$ cat config.mk
export PLATFORM = ihp-sg13g2
export DESIGN_NAME = rr_arbiter_n
export DESIGN_NICKNAME = d
export VERILOG_FILES = /design/src/rtl/rr_arbiter_n.sv
export SDC_FILE = /design/constraint.sdc
export NUM_CORES = 1
export LEC_CHECK = 0
export ABC_CLOCK_PERIOD_IN_PS = 2200
export BUFFER_PORTS_ARGS = -buffer_cell sg13g2_buf_2
export CAP_MARGIN = 10
export CORE_MARGIN = 22
export CORE_UTILIZATION = 30
export CTS_BUF_LIST = sg13g2_buf_4 sg13g2_buf_8
export CTS_CLUSTER_SIZE = 4
export DETAILED_ROUTE_END_ITERATION = 10
export PLACE_DENSITY = 0.5
export SYNTH_ARGS = -nofsm -noshare
export SYNTH_HDL_FRONTEND = slang
export SYNTH_SLANG_ARGS = --single-unit
$ cat constraint.sdc
create_clock -name clk -period 2.2 [get_ports clk]
set_input_delay 0.33 -clock clk [delete_from_list [all_inputs] [get_ports clk]]
set_output_delay 0.33 -clock clk [all_outputs]
set_load 0.01 [all_outputs]
$ cat src/rtl/rr_arbiter_n.sv
// Round-robin arbiter over N requesters with a per-holder quantum and registered grant outputs.
// Optional build macro RR_ARBITER_LOCK_EN adds a lock input that pins the grant to the current holder.
module rr_arbiter_n #(
  parameter int N       = 4,
  parameter int QUANTUM = 4,
  localparam int IDW    = (N > 2) ? $clog2(N) : 1
) (
  input  logic           clk,
  input  logic           reset,
`ifdef RR_ARBITER_LOCK_EN
  input  logic           lock,
`endif
  input  logic [N-1:0]   req,
  output logic [N-1:0]   gnt,
  output logic           gnt_valid,
  output logic [IDW-1:0] gnt_id
);

  localparam logic [7:0] QM1 = 8'(QUANTUM - 1);

  logic [N-1:0]   r_gnt;
  logic           r_valid;
  logic [IDW-1:0] r_id;
  logic [7:0]     r_cnt;
  logic [IDW-1:0] r_ptr;

  logic [N-1:0]   w_nxt_gnt;
  logic           w_nxt_valid;
  logic [IDW-1:0] w_nxt_id;
  logic [7:0]     w_nxt_cnt;
  logic [IDW-1:0] w_nxt_ptr;
  logic [IDW-1:0] w_h_next;
  logic [IDW:0]   w_idle_hit;
  logic [IDW:0]   w_move_hit;
  logic [N-1:0]   w_others;
  logic           w_hold_req;
  logic           w_lock;

  // Returns {found, index} of the first set bit of v scanning start, start+1, ... mod N.
  function automatic logic [IDW:0] find_first(input logic [N-1:0] v, input logic [IDW-1:0] start);
    logic [IDW:0] res;
    int           idx;
    res = '0;
    for (int k = N - 1; k >= 0; k--) begin
      idx = int'(start) + k;
      if (idx >= N) idx = idx - N;
      if (v[idx]) res = {1'b1, IDW'(idx)};
    end
    return res;
  endfunction

  always_comb begin
`ifdef RR_ARBITER_LOCK_EN
    w_lock = lock;
`else
    w_lock = 1'b0;
`endif
    w_h_next    = (r_id == IDW'(N - 1)) ? '0 : r_id + 1'b1;
    w_hold_req  = |(req & r_gnt);
    w_others    = req & ~r_gnt;
    w_idle_hit  = find_first(req, r_ptr);
    w_move_hit  = find_first(w_others, w_h_next);
    w_nxt_valid = r_valid;
    w_nxt_id    = r_id;
    w_nxt_cnt   = r_cnt;
    w_nxt_ptr   = r_ptr;

    if (!r_valid) begin
      if (w_idle_hit[IDW]) begin
        w_nxt_valid = 1'b1;
        w_nxt_id    = w_idle_hit[IDW-1:0];
        w_nxt_cnt   = '0;
        w_nxt_ptr   = (w_idle_hit[IDW-1:0] == IDW'(N - 1)) ? '0 : w_idle_hit[IDW-1:0] + 1'b1;
      end
    end else if (w_lock && w_hold_req) begin
      w_nxt_cnt = r_cnt;
    end else if (w_hold_req && (r_cnt < QM1)) begin
      w_nxt_cnt = r_cnt + 8'd1;
    end else if (w_move_hit[IDW]) begin
      // Quantum expiry or release both hand over to the next requester on this edge.
      w_nxt_valid = 1'b1;
      w_nxt_id    = w_move_hit[IDW-1:0];
      w_nxt_cnt   = '0;
      w_nxt_ptr   = (w_move_hit[IDW-1:0] == IDW'(N - 1)) ? '0 : w_move_hit[IDW-1:0] + 1'b1;
    end else if (w_hold_req) begin
      w_nxt_cnt = (r_cnt == 8'hFF) ? r_cnt : r_cnt + 8'd1;
    end else begin
      w_nxt_valid = 1'b0;
      w_nxt_id    = '0;
    end

    w_nxt_gnt = '0;
    if (w_nxt_valid) w_nxt_gnt[w_nxt_id] = 1'b1;
  end

  always_ff @(posedge clk or posedge reset) begin
    if (reset) begin
      r_gnt   <= '0;
      r_valid <= 1'b0;
      r_id    <= '0;
      r_cnt   <= '0;
      r_ptr   <= '0;
    end else begin
      r_gnt   <= w_nxt_gnt;
      r_valid <= w_nxt_valid;
      r_id    <= w_nxt_id;
      r_cnt   <= w_nxt_cnt;
      r_ptr   <= w_nxt_ptr;
    end
  end

  assign gnt       = r_gnt;
  assign gnt_valid = r_valid;
  assign gnt_id    = r_id;

endmodule

### After elaboration in Yosys (flattened, before gate mapping)

Index checks and enable logic that the tools add are counted.

* eq/ne operators: 8
* $lt $le $gt $ge: 19
* $add $sub $neg: 18
* reductions and logical operators: 6
* multiplexer cells: 66
* bitwise operators: 3

Operators with widths (count)
* 32-bit by 4-bit less-than comparator with 1-bit output, second input constant: 8
* 32-bit 2-to-1 mux: 8
* 8-bit 2-to-1 mux: 6
* 2-bit 2-to-1 mux: 12
* 3-bit 2-to-1 mux: 8
* 3-bit by 3-bit subtractor with 4-bit output, second input constant: 6
* 1-bit 2-to-1 mux: 22
* 3-bit >= comparator, second input constant: 6
* 1-bit binary-select mux with 2-bit select: 8
* 2-bit by 2-bit adder with 3-bit output, second input constant: 4
* 8-bit by 1-bit adder with 8-bit output, second input constant: 1
* 4-bit AND: 2
* 8-bit == test, second input constant: 1
* 8-bit by 2-bit less-than comparator with 1-bit output, second input constant: 1
* 2-bit by 3-bit subtractor with 4-bit output, second input constant: 2
* 2-bit by 1-bit adder with 2-bit output, second input constant: 3
* 2-bit by 1-bit adder with 3-bit output, second input constant: 2
* 2-bit == test, second input constant: 3
* 2-bit by 3-bit >= comparator with 1-bit output, second input constant: 2
* 3-bit AND reduction: 2
* 4-bit 2-to-1 mux: 1
* 4-bit by 1-bit != test with 1-bit output, second input constant: 1
* 4-bit != test, second input constant: 1
* 4-bit NOT: 1
* 8 further kinds: 9

* word-level logic and storage cells: 125
* input port bits: 6
* register bits after elaboration: 17
* output and inout port bits: 7

### Depth between registers and ports, before layout

* depth after elaboration: 20
* depth in mapped cells: 8
* depth with buffers taken out: 7

### Worst setup path after synthesis

OpenSTA, ideal clock, no wires.

* path type: input to register
* from: in req[0]
* to: reg r_cnt[1]
* data required time: 2.081 ns
* stages: 8
* buffers on the path: 2
* slack: 0.920 ns
* library setup time: 0.119 ns
* arrival: 1.161 ns
* cells stage by stage: buf_8 nor2b_1 or4_2 or2_1 buf_4 o21ai_1 xor2_1 nor2_1

* cells in the longest elaborated chain, start to end: 11
* elaborated cells on any way between the ends: 43
* classes of those cells: eq/ne (2); mux (35); bitwise (2); reduce/logical (4)

RTL lines
* start: declaration: line 13 `input logic [N-1:0] req,`
* 4-bit AND: line 60 `w_others = req & ~r_gnt;`
* 1-bit binary-select mux with 2-bit select: line 47 `if (v[idx]) res = {1'b1, IDW'(idx)};`
* 1-bit 2-to-1 mux (implied by the code) (2 in a row): line 47
* 3-bit 2-to-1 mux (4 in a row): line 47
* 8-bit 2-to-1 mux: line 79 `end else if (w_move_hit[IDW]) begin`
* 8-bit 2-to-1 mux: line 77 `end else if (w_hold_req && (r_cnt < QM1)) begin`
* 8-bit 2-to-1 mux: line 68 `if (!r_valid) begin`
* end signal: assignment: line 107 `r_cnt <= w_nxt_cnt;`
* end: declaration: line 24 `logic [7:0] r_cnt;`

Several ways; a longest one is shown, not always the timed one. The select of a mux whose other input is x is not followed.
A chain may end at the register's enable or synchronous reset.

### Worst setup path in the final report

* from: in req[0]
* to: reg r_gnt[0] (netlist: gnt[0])

* cells in the longest elaborated chain, start to end: 16
* elaborated cells on any way between the ends: 52
* classes of those cells: order compare (2); mux (45); bitwise (2); reduce/logical (3)

RTL lines
* 4-bit AND: line 60
* 1-bit binary-select mux with 2-bit select: line 47
* 1-bit 2-to-1 mux (implied by the code) (2 in a row): line 47
* 3-bit 2-to-1 mux (4 in a row): line 47
* 2-bit 2-to-1 mux: line 79
* 2-bit 2-to-1 mux: line 77
* 2-bit 2-to-1 mux (*): line 68
* named net w_nxt_id[1]: line 29 `logic [IDW-1:0] w_nxt_id;`
* 2-bit by 3-bit less-than comparator with 1-bit output (implied by the code) or 2-bit by 1-bit >= comparator with 1-bit output (tied branches): line 93 `if (w_nxt_valid) w_nxt_gnt[w_nxt_id] = 1'b1;`
* 1-bit logical AND (implied by the code): line 93
* 1-bit 2-to-1 mux (implied by the code): line 93
* 1-bit demux with 2-bit select (*): line 93
* 4-bit 2-to-1 mux (*): line 93
* named net w_nxt_gnt[0]: line 27 `logic [N-1:0] w_nxt_gnt;`
* end signal: assignment: line 104 `r_gnt <= w_nxt_gnt;`
* end: declaration: line 21 `logic [N-1:0] r_gnt;`

The timed path passes the listed nets; every way through them passes the cells marked *. The select of a mux whose other input is x is not followed.

==> parameters.txt <==
Parameter                              Value

Run status
  Result of the run    complete, no violations

Global routing
  Initial antenna violation count    0
  Global-route usage over all layers    3.89%
  Vias in the first global route    1,086
  Maximum number of pins on one net before global-route repair    9
  Global-route wire length before repair    6830 µm
  Overflow left after global routing    0

Place
  HPWL after detailed placement    3280 µm
  Buffers on Ports    12
  Placed instance area    0.00212 mm²
  Global placement routability congestion    0.466

Layout
  Most frequent cells in the layout    sg13g2_inv_1, sg13g2_dfrbpq_1, sg13g2_o21ai_1, sg13g2_buf_2
  Fin area    0.00221 mm²
  Nets    162
  Area used by multi-input combinational logic    0.00107 mm²
  Fraction of layout cells with a size suffix above 1    15.3%
  Area Growth Syn to Fin    8.86%
  Filler Cell Count    448
  Antenna Cells    0
  Area taken by flip-flops and latches    833 µm²
  End-of-flow core utilization    33.9%

Setup path
  Data required time at the worst endpoint    2.24 ns
  Critical path endpoint category    flip-flop
  Depth of the worst register-to-register path    6
  Buffers & Inverters on Critical Path    2
  Crit path launch type    input pin
  Data arrival time at the worst-slack endpoint    1.45 ns
  Largest fanout on the critical path    7
  Capture point of the worst path    gnt[0]
  Cell breakdown of the critical path    buf_2, buf_1, nor2b_1, or4_2, or2_1, nand4_1, nand3_1, nor3_1
  Longest individual stage delay on the worst path    0.24 ns
  Critical Path Stages    8
  Cell with the largest stage delay on the worst path    sg13g2_or4_2
  R2R setup slack    0.89 ns
  Critical path type    input pin to flip-flop
  Worst R2R Start    gnt[3]
  End of the worst register-to-register path    gnt[0]
  Worst setup path startpoint    req[0]
  Kind of cell with the highest combined delay on the critical path    simple AND/OR/NAND/NOR gates

Clock tree
  Post-CTS setup-driven buffer insertion count    0
  CTS Root Buffer Type    sg13g2_buf_4
  Later-pin clock latency in the skew report    0.19 ns
  Number of H-tree levels    2
  TritonCTS clock tree    built
  Clock transition at the registers of the reported paths    0.04 ns
  Inserted Clock Buffers    5
  Number of buffers on the longest clock path    2
  Number of sinks handled by clock tree synthesis    17
  Cells resized by post-CTS repair    0
  CTS Hold Bufs    0

Power
  Maximum resistive drop on vdd    2.54 mV
  Leakage power    274 nW
  Total power    0.00116 W
  Total power per unit cell area    527 mW/mm²

Synthesis
  Number of different library cells in the post-synthesis netlist    33
  Warning count from the yosys run    1
  Sequential fraction of the synthesis area    41.1%
  Register bit count reported by yosys    17
  Post-synthesis area per instance    14.9 µm²
  Synthesized instance count    136
  Area fraction of the dominant cell type after synthesis    41.1%
  Post-synthesis net count    142
  Dominant cells by area after synthesis    sg13g2_dfrbpq_1, sg13g2_o21ai_1, sg13g2_a221oi_1
  Mapped Area    0.00203 mm²
  Cell taking the most area after synthesis    sg13g2_dfrbpq_1

Route
  Routed wire length per instance    26.5 µm
  Vias per inst    6.77
  Post-route ant nets    0
  Via count    1,063
  1st-pass router iterations    4
  Initial drt markers    92
  Drc violations    0
  Final WL    4150 µm

STA
  Worst hold slack across all endpoints    0.308 ns
  Total setup violations reported at the end of the flow    0
  Slew Limit Fails    0
  Peak clock frequency supported by timing    712 MHz
  Final Hold Fails    0
  Max-fanout violation count    0
  Fraction of the cycle the final worst path needs    63.9%
  Min cycle time layout    1.40 ns
  Final worst clock skew    0.00577 ns
  Slew at the pin closest to its max-slew limit    0.286 ns
  Worst rel slew slack    88.6%
  Final setup TNS    0 ns
  Unrepaired setup endpoints after global routing    no

Floorplanning
  Starting density of the core    31.1%
  Core region area    0.00652 mm²
  Count of boundary I/O pins    13
  Tapcell count    0
  Horizontal die dimension    126 µm
  Area enclosed by the die boundary    0.0159 mm²
  Core Rows    21
  Die Height    126 µm

Min path
  Hold WC Path Type    flip-flop to flip-flop

Run
  MaxCap Viol Count    0
[cell usage after synthesis (all sizes together)]
library cell / count
nor2: 10
a21oi: 10
nand2: 5
dfrbpq: 17
nand2b: 5
or2: 3
mux2: 3
o21ai: 14
a21o: 5
nand3: 6
buf: 3
a22oi: 4
inv: 14
a221oi: 6
xnor2: 1
nor2b: 5
and3: 3
nand3b: 1
and2: 4
nand4: 2
nor3: 6
nor4: 5
xor2: 2
or4: 2
[state kept, by name (all words and copies together), names as in the netlist]
register   flops
r_cnt          8
gnt_valid      1
gnt            4
r_ptr          2
gnt_id         2
[logic make-up (layout without fill, tap and decap cells)]
logic type / Yosys count / count (layout) / synth area share, %
buffers and inverters: 17 / 38 / 6.09
XOR/XNOR: 3 / 3 / 2.15
multiplexers: 3 / 3 / 2.78
AO/OA/AOI/OAI: 39 / 39 / 20.6
flip-flops: 17 / 17 / 41.1
AND/OR/NAND/NOR: 57 / 57 / 27.3
[power by group]
group	internal, W	switching, W
Combinational	0.000189	0.000220
Clock	0.0000875	0.0000761
Sequential	0.000533	0.0000559
[area by class of cell]
| class | count | share of cell area, % |
|---|---|---|
| Clock inverter | 3 | 0.740 |
| Multi-Input combinational cell | 102 | 48.5 |
| Inverter | 14 | 3.45 |
| Sequential cell | 17 | 37.7 |
| Clock buffer | 5 | 3.29 |
| Timing Repair Buffer | 16 | 6.25 |
[stage by stage]
stage	setup slack [ns]	cells
2_1_floorplan	0.920	136
4_1_cts	0.797	157
5_1_grt	0.710	157
6_report	0.795	157
3_5_place_dp	0.605	149
3_3_place_gp	0.616	149
[tightest hold or removal path: cells and delay by family, from the launching register on]
kind | cells | cell delay, ns
and+or+nand+nor | 2 | 0.08
DFF | 1 | 0.19
[worst min-delay path by stage]
stage | from | end | slack, ns | cells past startpoint
after floorplan | r_cnt[7] | r_cnt[7] | 0.28 | 2
after global placement | r_cnt[4] | r_cnt[4] | 0.31 | 2
after detailed placement | r_cnt[7] | r_cnt[7] | 0.30 | 2
after CTS | r_cnt[7] | r_cnt[7] | 0.31 | 2
after global routing | r_cnt[7] | r_cnt[7] | 0.34 | 2
final | r_cnt[7] | r_cnt[7] | 0.31 | 2
[layer usage]
metal / vias up / wire [µm] / global-route usage [%]
Metal4: 0 / 135 / 0
Metal5: - / 0 / 0
Metal3: 28 / 1870 / 6.08
Metal2: 491 / 2150 / 9.99
Metal1: 544 / - / -
No activity file was read; power rests on OpenSTA's default activity.
